<file path="config.mk">
export PLATFORM = asap7
export DESIGN_NAME = alarm_timekeeper
export DESIGN_NICKNAME = d
export VERILOG_FILES = /design/src/rtl/alarm_pkg.sv /design/src/rtl/alarm_timekeeper_mod_counter.sv /design/src/rtl/alarm_timekeeper.sv
export SDC_FILE = /design/constraint.sdc
export NUM_CORES = 1
export LEC_CHECK = 0
export ABC_AREA = 1
export BUFFER_PORTS_ARGS = -buffer_cell BUFx2_ASAP7_75t_R
export CORE_UTILIZATION = 59
export CORNER = TC
export CTS_CLUSTER_DIAMETER = 50
export DETAILED_ROUTE_END_ITERATION = 6
export GPL_ROUTABILITY_DRIVEN = 1
export PLACE_DENSITY_LB_ADDON = 0.08
export SYNTH_ARGS = -nofsm -noshare
export SYNTH_HDL_FRONTEND = slang
export SYNTH_SLANG_ARGS = --single-unit
</file>
<file path="constraint.sdc">
# times in ps, capacitances in fF
create_clock -name clk -period 350 [get_ports clk]
set_input_delay 70 -clock clk [delete_from_list [all_inputs] [get_ports clk]]
set_output_delay 70 -clock clk [all_outputs]
set_load 0.5 [all_outputs]
</file>
<file path="src/rtl/alarm_pkg.sv">
// Shared types and constants for the alarm time-of-day core.
package alarm_pkg;

    typedef enum logic [1:0] {
        IDLE   = 2'd0,
        RING   = 2'd1,
        SNOOZE = 2'd2
    } alarm_state_t;

    localparam int MAX_HR        = 23;
    localparam int MAX_MS        = 59;
    localparam int RST_ALARM_HR  = 6;
    localparam int RST_ALARM_MIN = 0;

    localparam logic [1:0] MODE_SET_TIME  = 2'd1;
    localparam logic [1:0] MODE_SET_ALARM = 2'd2;

endpackage

</file>
<file path="src/rtl/alarm_timekeeper_mod_counter.sv">
// Modulo-(MAX+1) up counter with synchronous clear; wrap flags the MAX->0 step.
module mod_counter
    import alarm_pkg::*;
#(
    parameter int MAX     = MAX_MS,
    parameter int W       = 6,
    parameter int RST_VAL = 0
) (
    input  logic         clk,
    input  logic         rst,
    input  logic         clr,
    input  logic         en,
    output logic [W-1:0] value,
    output logic         wrap
);

    assign wrap = en && (value == W'(MAX));

    // Count register; clear has priority over increment.
    always_ff @(posedge clk) begin
        if (rst) begin
            value <= W'(RST_VAL);
        end else if (clr) begin
            value <= {W{1'b0}};
        end else if (en) begin
            value <= wrap ? {W{1'b0}} : value + W'(1);
        end else begin
            value <= value;
        end
    end

endmodule

</file>
<file path="src/rtl/alarm_timekeeper.sv">
// 24-hour timekeeper with settable alarm and ring/snooze control,
// advanced by rising edges of the 1 Hz divider output sampled in clk.
module alarm_timekeeper
    import alarm_pkg::*;
#(
    parameter int RING_SEC   = 60,
    parameter int SNOOZE_MIN = 5
) (
    input  logic       clk,
    input  logic       rst,
    input  logic       sec_clk,
    input  logic [1:0] set_mode,
    input  logic       inc_hr,
    input  logic       inc_min,
    input  logic       alarm_en,
    input  logic       snooze,
    input  logic       stop,
    output logic [4:0] hours,
    output logic [5:0] minutes,
    output logic [5:0] seconds,
    output logic [4:0] alarm_hr,
    output logic [5:0] alarm_min,
    output logic       sec_tick,
    output logic       ringing
);

    localparam int SNZ_LOAD = SNOOZE_MIN * 60;
    localparam int RW       = $clog2(RING_SEC + 1);
    localparam int SW       = $clog2(SNZ_LOAD + 1);

    logic          sec_q;
    logic          tick_d;
    logic          set_time_mode;
    logic          set_alarm_mode;
    logic          run_tick;
    logic          sec_wrap;
    logic          min_wrap;
    logic          hr_wrap;
    logic          ahr_wrap;
    logic          amin_wrap;
    logic [2:0]    unused_wraps;
    logic          alarm_hit;
    alarm_state_t  state;
    alarm_state_t  state_n;
    logic [RW-1:0] ring_cnt;
    logic [RW-1:0] ring_n;
    logic [SW-1:0] snz_cnt;
    logic [SW-1:0] snz_n;

    assign set_time_mode  = (set_mode == MODE_SET_TIME);
    assign set_alarm_mode = (set_mode == MODE_SET_ALARM);
    assign run_tick       = sec_tick && !set_time_mode;
    assign unused_wraps   = {hr_wrap, ahr_wrap, amin_wrap};

    mod_counter #(.MAX(MAX_MS), .W(6), .RST_VAL(0)) u_sec (
        .clk(clk), .rst(rst), .clr(set_time_mode), .en(run_tick),
        .value(seconds), .wrap(sec_wrap)
    );

    mod_counter #(.MAX(MAX_MS), .W(6), .RST_VAL(0)) u_min (
        .clk(clk), .rst(rst), .clr(1'b0),
        .en((run_tick && sec_wrap) || (set_time_mode && inc_min)),
        .value(minutes), .wrap(min_wrap)
    );

    // Manual minute wraps never carry: the carry term requires a running tick.
    mod_counter #(.MAX(MAX_HR), .W(5), .RST_VAL(0)) u_hr (
        .clk(clk), .rst(rst), .clr(1'b0),
        .en((run_tick && sec_wrap && min_wrap) || (set_time_mode && inc_hr)),
        .value(hours), .wrap(hr_wrap)
    );

    mod_counter #(.MAX(MAX_HR), .W(5), .RST_VAL(RST_ALARM_HR)) u_alarm_hr (
        .clk(clk), .rst(rst), .clr(1'b0), .en(set_alarm_mode && inc_hr),
        .value(alarm_hr), .wrap(ahr_wrap)
    );

    mod_counter #(.MAX(MAX_MS), .W(6), .RST_VAL(RST_ALARM_MIN)) u_alarm_min (
        .clk(clk), .rst(rst), .clr(1'b0), .en(set_alarm_mode && inc_min),
        .value(alarm_min), .wrap(amin_wrap)
    );

    // Rising-edge detect on sec_clk; tick_d marks a time update by a tick.
    always_ff @(posedge clk) begin
        if (rst) begin
            sec_q    <= 1'b0;
            sec_tick <= 1'b0;
            tick_d   <= 1'b0;
        end else begin
            sec_q    <= sec_clk;
            sec_tick <= sec_clk & ~sec_q;
            tick_d   <= run_tick;
        end
    end

    // Only a freshly ticked-into match fires, so set-time or a stale match cannot.
    assign alarm_hit = alarm_en && !set_time_mode && tick_d &&
                       (hours == alarm_hr) && (minutes == alarm_min) &&
                       (seconds == 6'd0);

    // Next-state and counter updates for the ring/snooze machine.
    always_comb begin
        state_n = state;
        ring_n  = ring_cnt;
        snz_n   = snz_cnt;
        if (!alarm_en || set_time_mode) begin
            state_n = IDLE;
            ring_n  = {RW{1'b0}};
            snz_n   = {SW{1'b0}};
        end else begin
            case (state)
                IDLE: begin
                    ring_n = {RW{1'b0}};
                    snz_n  = {SW{1'b0}};
                    if (alarm_hit) begin
                        state_n = RING;
                    end else begin
                        state_n = IDLE;
                    end
                end
                RING: begin
                    if (stop) begin
                        state_n = IDLE;
                        ring_n  = {RW{1'b0}};
                    end else if (snooze) begin
                        state_n = SNOOZE;
                        ring_n  = {RW{1'b0}};
                        snz_n   = SW'(SNZ_LOAD);
                    end else if (sec_tick) begin
                        if (ring_cnt >= RW'(RING_SEC - 1)) begin
                            state_n = IDLE;
                            ring_n  = {RW{1'b0}};
                        end else begin
                            ring_n = ring_cnt + RW'(1);
                        end
                    end else begin
                        state_n = RING;
                    end
                end
                SNOOZE: begin
                    if (stop) begin
                        state_n = IDLE;
                        snz_n   = {SW{1'b0}};
                    end else if (snz_cnt == {SW{1'b0}}) begin
                        state_n = RING;
                        ring_n  = {RW{1'b0}};
                    end else if (sec_tick) begin
                        snz_n = snz_cnt - SW'(1);
                        if (snz_cnt == SW'(1)) begin
                            state_n = RING;
                            ring_n  = {RW{1'b0}};
                        end else begin
                            state_n = SNOOZE;
                        end
                    end else begin
                        state_n = SNOOZE;
                    end
                end
                default: begin
                    state_n = IDLE;
                    ring_n  = {RW{1'b0}};
                    snz_n   = {SW{1'b0}};
                end
            endcase
        end
    end

    // State, counters and the registered ringing flag.
    always_ff @(posedge clk) begin
        if (rst) begin
            state    <= IDLE;
            ring_cnt <= {RW{1'b0}};
            snz_cnt  <= {SW{1'b0}};
            ringing  <= 1'b0;
        end else begin
            state    <= state_n;
            ring_cnt <= ring_n;
            snz_cnt  <= snz_n;
            ringing  <= (state_n == RING);
        end
    end

endmodule
</file>
==> impl_metrics.py, run 1 <==
metrics = {
    "layout": {
        "final_nets": 431,
        "diodes": 0,
        "area_growth_pct": 12.7,
        "drive_gt1_share_pct": 25.1,
    },
    "clocking": {
        "ctsHoldBuffers": 0,
        "cts-root-buf": "BUFx2",
        "cts.clk_slew.worst_paths_ps": 45,
        "cts_sinks": 48,
        "cts_max_path_buffers": 2,
        "tritoncts": "built",
        "cts_setup_buffers": 0,
        "ctsResizeCount": 0,
        "clk_latency_ps": 58,
        "htree_levels": 2,
        "cts_made_buffers": 5,
    },
    "drt": {
        "wirelength_um": 735,
        "drc": 0,
        "drt_iter0_markers": 37,
        "vias_per_cell": 6.27,
        "post_drt_wl_per_cell_um": 1.52,
        "route.m4.wl_um": 51,
        "ant_nets": 0,
        "drt-pass1-iter-count": 3,
        "wl_m2_um": 290,
        "dr.max_layer_used": "M5",
        "routed-wl-m3_um": 368,
        "vias": 3036,
    },
    "synthesis": {
        "yosysMostFrequentCell": "INVx1",
        "synth_top_area_share_pct": 31.7,
        "ys_seq_area_share_pct": 31.7,
        "ys_async_sr_fraction_pct": 0,
        "yosys_warnings": 1,
        "synth.area.top_cells": "DFFHQNx1 32%, NAND2x1 10%, AOI21x1 9.2%",
        "ys_seq_elements": 48,
        "synth_area_um2": 44.2,
        "synth_area_per_cell_um2": 0.118,
        "syn-num-nets": 385,
        "synth_cell_types": 33,
        "synth_flop_cell": "DFFHQNx1",
        "syn-instance-count": 375,
        "yosys.area.top_type": "DFFHQNx1",
        "yosys-top-cells-count": "62 x INVx1, 53 x NAND2x1, 48 x DFFHQNx1",
    },
    "power_and_ir_drop": {
        "power_w": 0.000293,
        "p_clk_share_pct": 35.6,
        "swShare_pct": 23.8,
        "internal-power_w": 0.000223,
        "power.leakage_nw": 47.3,
        "sequentialPowerShare_pct": 56.3,
        "power.switching_w": 0.0000700,
        "combPwrFrac_pct": 8.1,
        "ir_drop_uv": 2250,
        "p_per_area_nw_per_um2": 5890,
    },
    "floorplanning": {
        "coreArea_um2": 71.9,
        "die_w_um": 10.7,
        "start_util_pct": 61.5,
        "die_area_um2": 114,
        "die_h_um": 10.7,
        "fp-row-count": 31,
        "ios": 40,
    },
    "sta": {
        "relSlewSlack_pct": 70.3,
        "worst_pin_slew_ps": 94.9,
        "min_period_ps": 299,
        "hold_violations": 0,
        "hold_slack_ps": 22.8,
        "skew_ps": 5.65,
        "drv_slew": 0,
        "grt_setup_unrepaired": "false",
        "period_share_pct": 85.3,
        "max_freq_ghz": 3.35,
        "final.setup.tns_ps": 0,
        "setup_viol": 0,
    },
    "grt": {
        "grt_max_degree": 15,
        "grt_first_pass_wirelength_um": 1220,
        "grt.total_usage_pct": 8.27,
        "grt_overflow": 0,
        "grt_pass1_vias": 2916,
    },
    "critical_path": {
        "cp-startpoint": "snz_cnt[0]",
        "crit_type": "reg2reg",
        "r2r_cells": 8,
        "cpMaxStageDelayCell": "DFFHQNx1",
        "slowest_delay_ps": 83,
        "cp.required_ps": 396,
        "cp-start-kind": "flip-flop",
        "r2r_end": "snz_cnt[2]",
        "rr_startpoint": "snz_cnt[0]",
        "cp_cell_sequence": "NAND2x2, NOR2x2, NAND3x1, NAND2x1, AOI21x1, BUFx3, NAND2x1, AOI21x1",
        "arrival_ps": 345,
        "rrSetupSlack_ps": 51,
        "cp-endpoint": "snz_cnt[2]",
        "critPathCaptureType": "flip-flop",
        "path_max_fanout": 11,
    },
    "hold_path": {
        "hp-class": "in2reg",
        "hold_depth": 2,
    },
    "status": {
        "status": "complete, no violations",
    },
    "flow_run": {
        "maxCapViolCount": 0,
    },
    "place": {
        "io_buffer_count": 39,
        "dp_hpwl_um": 590,
        "gp_congestion": 0.547,
    },
}
how the worst min path moves through the flow:
stage	slack [ps]	from	endpoint
final	23	sec_clk	sec_tick
after global routing	18	sec_clk	sec_tick
after CTS	22	sec_clk	sec_tick
after detailed placement	51	sec_q	sec_tick
after global placement	50	sec_q	sec_tick
after floorplan	50	sec_q	sec_tick
stage by stage:
stage / area (um2) / cells / setup WS, ps / utilization (%)
3_3_place_gp: 48.9 / 476 / 63.4 / 68.0
5_1_grt: 49.8 / 484 / 39.6 / 69.4
4_1_cts: 49.8 / 484 / 50.7 / 69.4
6_report: 49.8 / 484 / 51.3 / 69.4
3_5_place_dp: 48.9 / 476 / 56.7 / 68.0
2_1_floorplan: 44.2 / 375 / 86.5 / -
cells in the final DEF, fill, tap and decap left out, drive strengths merged:
master | netlist | layout
INV | 65 | 65
NAND2 | 57 | 57
BUF | 6 | 53
DFFHQN | 48 | 48
NOR2 | 38 | 38
AOI21 | 35 | 35
AND3 | 25 | 25
AO21 | 18 | 18
OAI21 | 16 | 16
AND2 | 13 | 13
XOR2 | 13 | 13
OA21 | 9 | 9
OR3 | 6 | 6
OR2 | 6 | 6
NAND3 | 5 | 5
AOI211 | 3 | 3
AND4 | 2 | 2
NOR3 | 2 | 2
AOI22 | 2 | 2
XNOR2 | 2 | 2
AO22 | 2 | 2
OA211 | 1 | 1
OR4 | 1 | 1
worst max-delay path, delay by kind of cell, from the launching register on:
family / cells / cell delay [ps]
AND/OR/NAND/NOR: 5 / 110
buffers and inverters: 1 / 42
flip-flops: 1 / 83
AO/OA/AOI/OAI: 2 / 50
logic make-up (layout without fill, tap and decap cells):
| logic type | after synthesis | in the layout | synth area share [%] |
|---|---|---|---|
| xor gates and xnor gates | 15 | 15 | 5.47 |
| DFF | 48 | 48 | 31.7 |
| AOI/OAI and AO/OA | 86 | 86 | 21.8 |
| buffers and inverters | 71 | 118 | 8.04 |
| and+or+nand+nor | 155 | 155 | 33.0 |
final cells by class:
class	instances	area [um2]
Tap cell	62	1.81
Multi-Input combinational cell	256	26.7
Fill cell	397	22.0
Clock buffer	8	0.991
Inverter	65	2.96
Sequential cell	48	14.0
Timing Repair Buffer	45	3.43
state kept, by name (all words and copies together), names as in the netlist:
register / flops
u_sec.value: 6
ring_cnt: 6
sec_tick: 1
tick_d: 1
sec_q: 1
u_hr.value: 5
state: 2
u_alarm_hr.value: 5
u_min.value: 6
u_alarm_min.value: 6
snz_cnt: 9
metal layers:
layer	up-vias	track usage, %
M1	1281	-
M2	1613	18.1
M3	111	17.3
M4	31	2.42
M5	0	2.29
M6	0	0
M7	-	0
power groups by stage:
stage	sequential (W)	combinational [W]	clock [W]
after floorplan	0.000172	0.0000175	0
after global placement	0.000173	0.0000237	0
after detailed placement	0.000173	0.0000238	0
after CTS	0.000165	0.0000239	0.000105
after global routing	0.000165	0.0000250	0.000109
final	0.000165	0.0000238	0.000104
(Power assumes the default switching activity.)
==> inputs of run 2 (changes only) <==
==> constraint.sdc (replaced) <==
# times in ps, capacitances in fF
create_clock -name clk -period 350 [get_ports clk]
set_input_delay 17.5 -clock clk [delete_from_list [all_inputs] [get_ports clk]]
set_output_delay 17.5 -clock clk [all_outputs]
set_load 0.5 [all_outputs]
==> impl_metrics.py, run 2 (same netlist as run 1, synthesis figures left out) <==
metrics = {
    "sta": {
        "max_freq_ghz": 3.32,
        "hold_violations": 0,
        "relSlewSlack_pct": 75.6,
        "period_share_pct": 86.1,
        "worst_pin_slew_ps": 78.1,
        "hold_slack_ps": 2.94,
        "final.setup.tns_ps": 0,
        "skew_ps": 6.12,
        "grt_setup_unrepaired": "false",
        "drv_slew": 0,
        "setup_viol": 0,
        "min_period_ps": 301,
    },
    "drt": {
        "ant_nets": 0,
        "drt_iter0_markers": 71,
        "route.m4.wl_um": 57,
        "drc": 0,
        "wl_m2_um": 272,
        "post_drt_wl_per_cell_um": 1.54,
        "dr.max_layer_used": "M5",
        "drt-pass1-iter-count": 3,
        "vias_per_cell": 6.18,
        "vias": 3023,
        "wirelength_um": 753,
        "routed-wl-m3_um": 395,
    },
    "critical_path": {
        "critPathCaptureType": "flip-flop",
        "cp.required_ps": 394,
        "arrival_ps": 345,
        "cp_cell_sequence": "NAND2x2, NOR2x2, NAND3x1, NAND2x1, AOI21x1, BUFx3, NAND2x1, AOI21x1",
        "rrSetupSlack_ps": 49,
        "worst-path-buf-inv": 1,
        "crit_type": "reg2reg",
        "path_max_fanout": 11,
        "cpMaxStageDelayCell": "DFFHQNx1",
        "slowest_delay_ps": 84,
        "critical-path-top-delay-family": "simple AND/OR/NAND/NOR gates",
        "cp-start-kind": "flip-flop",
    },
    "layout": {
        "fill_cells": 436,
        "drive_gt1_share_pct": 26.0,
        "diodes": 0,
        "final_nets": 436,
        "largest_reg_flops": 9,
        "final_cell_mix": "62 x INVx1, 53 x NAND2x1, 50 x BUFx2",
        "final_common_cell": "INVx1",
        "stdcell_count": 489,
        "top_register": "snz_cnt",
        "area_growth_pct": 12.7,
    },
    "power_and_ir_drop": {
        "p_per_area_nw_per_um2": 5410,
        "ir_drop_uv": 1850,
        "power.leakage_nw": 46.8,
    },
    "floorplanning": {
        "coreArea_um2": 71.9,
        "die_h_um": 10.7,
        "fp-row-count": 31,
        "die_area_um2": 114,
        "die_w_um": 10.7,
        "start_util_pct": 61.5,
        "ios": 40,
    },
    "clocking": {
        "cts_max_path_buffers": 2,
        "htree_levels": 2,
        "cts_made_buffers": 5,
        "cts-root-buf": "BUFx2",
        "clk_latency_ps": 58,
        "tritoncts": "built",
        "cts.clk_slew.worst_paths_ps": 46,
        "cts_sinks": 48,
        "cts_setup_buffers": 0,
    },
    "place": {
        "io_buffer_count": 39,
        "dp_hpwl_um": 599,
        "dp_cells": 475,
        "gp_congestion": 0.541,
    },
    "grt": {
        "grt_first_pass_wirelength_um": 1260,
        "grt_max_degree": 15,
        "grt_pass1_vias": 2961,
        "grt.total_usage_pct": 8.53,
        "grt_overflow": 0,
    },
    "status": {
        "status": "complete, no violations",
    },
    "hold_path": {
        "hp-class": "in2reg",
    },
    "flow_run": {
        "maxCapViolCount": 0,
    },
}
[run 2: report_power, final]
group	internal [W]	leakage, nW	switching, W
clock	0.0000262	0.691	0.0000533
sequential	0.000163	10.5	0.00000230
combinational	0.0000104	35.6	0.0000143
[run 2: stage by stage]
| step | total power, W | utilization (%) | setup slack, ps | area, um2 |
|---|---|---|---|---|
| 4_1_cts | 0.000270 | 69.2 | 50.0 | 49.7 |
| 5_1_grt | 0.000275 | 69.3 | 39.7 | 49.8 |
| 3_3_place_gp | 0.000196 | 67.8 | 60.4 | 48.7 |
| 3_5_place_dp | 0.000196 | 67.8 | 55.7 | 48.7 |
| 2_1_floorplan | 0.000190 | - | 86.5 | 44.2 |
| 6_report | 0.000269 | 69.3 | 48.6 | 49.8 |
[run 2: layout make-up]
type / instances / area, um2 / area share, %
Clock buffer: 7 / 0.598 / 1.20
Clock inverter: 1 / 0.0729 / 0.146
Inverter: 65 / 2.96 / 5.94
Multi-Input combinational cell: 256 / 26.7 / 53.5
Sequential cell: 48 / 14.0 / 28.1
Tap cell: 62 / 1.81 / 3.63
Timing Repair Buffer: 50 / 3.72 / 7.46
[run 2: worst paths after layout]
kind	to	start	cells after the start
setup / recovery	snz_cnt[1]	snz_cnt[0]	8
hold / removal	sec_tick	sec_clk	4
setup reg to reg	snz_cnt[1]	snz_cnt[0]	8
hold reg to reg	sec_tick	sec_q	1
[run 2: tightest hold or removal path, stage by stage]
cell and delay, ps:
BUFx2 15, BUFx2 17, BUFx2 18, AND3x1 16
[run 2: what timing repair did]
item	in CTS	in global routing
hold endpoints to repair	8	1
gates resized for setup	0	0
hold buffers	5	1
[run 2: routing by layer]
metal | GRT usage, % | vias to the layer above
M1 | - | 1292
M2 | 17.5 | 1570
M3 | 18.8 | 129
M4 | 2.52 | 32
M5 | 2.48 | 0
M6 | 0 | 0
M7 | 0 | -
==> inputs of run 3 (changes only) <==
--- a/config.mk
+++ b/config.mk
@@ -7,7 +7,9 @@
 export LEC_CHECK = 0
 export ABC_AREA = 1
 export BUFFER_PORTS_ARGS = -buffer_cell BUFx2_ASAP7_75t_R
-export CORE_UTILIZATION = 59
+export CELL_PAD_IN_SITES_DETAIL_PLACEMENT = 1
+export CELL_PAD_IN_SITES_GLOBAL_PLACEMENT = 2
+export CORE_UTILIZATION = 38
 export CORNER = TC
 export CTS_CLUSTER_DIAMETER = 50
 export DETAILED_ROUTE_END_ITERATION = 6
==> impl_metrics.py, run 3 (same netlist as run 1, synthesis figures left out) <==
metrics = {
    "status": {
        "status": "complete, no violations",
    },
    "layout": {
        "multi_input_area_um2": 26.7,
        "regArea_um2": 14.0,
        "area_growth_pct": 13.3,
        "drive_gt1_share_pct": 25.3,
        "largest_reg_flops": 9,
        "fill_cells": 783,
        "final_util_pct": 44.3,
        "diodes": 0,
        "final_nets": 434,
        "top_register": "snz_cnt",
        "final_cell_mix": "62 x INVx1, 53 x NAND2x1, 48 x DFFHQNx1",
        "final_common_cell": "INVx1",
    },
    "critical_path": {
        "arrival_ps": 341,
        "rr_startpoint": "snz_cnt[0]",
        "crit_type": "reg2reg",
        "cp.required_ps": 406,
        "critPathCaptureType": "flip-flop",
        "cp-start-kind": "flip-flop",
        "path_max_fanout": 13,
        "cp-startpoint": "snz_cnt[0]",
    },
    "sta": {
        "final.setup.tns_ps": 0,
        "skew_ps": 3.72,
        "worst_pin_slew_ps": 79.3,
        "hold_violations": 0,
        "max_freq_ghz": 3.51,
        "min_period_ps": 285,
        "hold_slack_ps": 1.60,
        "grt_setup_unrepaired": "false",
        "setup_viol": 0,
        "period_share_pct": 81.4,
        "relSlewSlack_pct": 75.2,
        "drv_slew": 0,
    },
    "drt": {
        "wl_m2_um": 386,
        "ant_nets": 0,
        "vias": 2991,
        "wirelength_um": 864,
        "post_drt_wl_per_cell_um": 1.72,
        "routed-wl-m3_um": 410,
        "drt_iter0_markers": 25,
        "vias_per_cell": 5.97,
        "drt-pass1-iter-count": 3,
        "drc": 0,
        "route.m4.wl_um": 37,
    },
    "hold_path": {
        "hp-class": "in2reg",
        "worstHoldStart": "rst",
    },
    "grt": {
        "grt_first_pass_wirelength_um": 1430,
        "gr-usage-m4_pct": 1.89,
        "grt.total_usage_pct": 6.75,
        "grt.busiest_layer": "M2",
        "grt_overflow": 0,
        "m3_usage_pct": 13.2,
        "grt_pass1_vias": 3020,
        "grt_max_degree": 14,
        "grt_util_m2_pct": 15.6,
    },
    "clocking": {
        "tritoncts": "built",
        "cts_sinks": 48,
        "ctsHoldBuffers": 4,
        "clk_latency_ps": 58,
        "cts_max_path_buffers": 2,
        "ctsResizeCount": 0,
        "cts_made_buffers": 5,
        "cts.clk_slew.worst_paths_ps": 27,
        "cts_setup_buffers": 0,
        "htree_levels": 2,
        "cts-root-buf": "BUFx4",
    },
    "power_and_ir_drop": {
        "ir_drop_uv": 2110,
        "power.leakage_nw": 47.0,
        "p_per_area_nw_per_um2": 5380,
    },
    "floorplanning": {
        "die_w_um": 12.8,
        "coreArea_um2": 113,
        "start_util_pct": 39.1,
        "die_h_um": 12.8,
        "ios": 40,
        "die_area_um2": 164,
        "fp-row-count": 39,
    },
    "place": {
        "io_buffer_count": 39,
        "dp_hpwl_um": 701,
        "gp_congestion": 0.537,
    },
    "flow_run": {
        "maxCapViolCount": 0,
    },
}
==> run 3: power breakdown <==
part           internal, W  switching [W]   total, W  leakage (nW)
registers         0.000163     0.00000227   0.000166          10.5
clock network    0.0000274      0.0000522  0.0000796         0.674
logic           0.00000993      0.0000142  0.0000242          35.8
==> run 3: metrics by stage <==
step / instances / total power [W] / cell area (um2) / worst slack [ps]
finish: 501 / 0.000269 / 50.1 / 65.1
global route: 501 / 0.000279 / 50.1 / 56.1
CTS: 501 / 0.000272 / 50.1 / 66.4
detailed placement: 491 / 0.000196 / 49.2 / 65.7
global placement: 491 / 0.000196 / 49.2 / 69.6
floorplan: 375 / 0.000190 / 44.2 / 86.5
==> run 3: final timing paths <==
path | cells past startpoint | slack (ps) | end
worst max-delay path | 8 | 65 | snz_cnt[0]
worst min-delay path | 3 | 2 | u_min.value[5]
worst min register to register | 1 | 50 | sec_tick
worst max register to register | 8 | 65 | snz_cnt[0]
==> run 3: metal layers <==
metal / vias to the layer above / share of wire, %
M7: - / 0
M6: 0 / 0
M5: 0 / 3.4
M4: 32 / 4.3
M3: 71 / 47
M2: 1602 / 45
M1: 1286 / -
==> run 3: area by class of cell <==
class | count | area share, %
Clock inverter | 1 | 0.145
Timing Repair Buffer | 48 | 7.24
Tap cell | 78 | 4.54
Sequential cell | 48 | 27.9
Inverter | 65 | 5.91
Multi-Input combinational cell | 256 | 53.2
Clock buffer | 5 | 1.02
==> run 3: worst max-delay path, cell delays in order, from the launching register on <==
cell      delay, ps
DFFHQNx1         78
NAND2x2          34
NOR2x2           24
NAND3x1          23
NAND2x1          15
AOI21x1          32
BUFx6f           33
OR2x4            29
AOI21x1           9
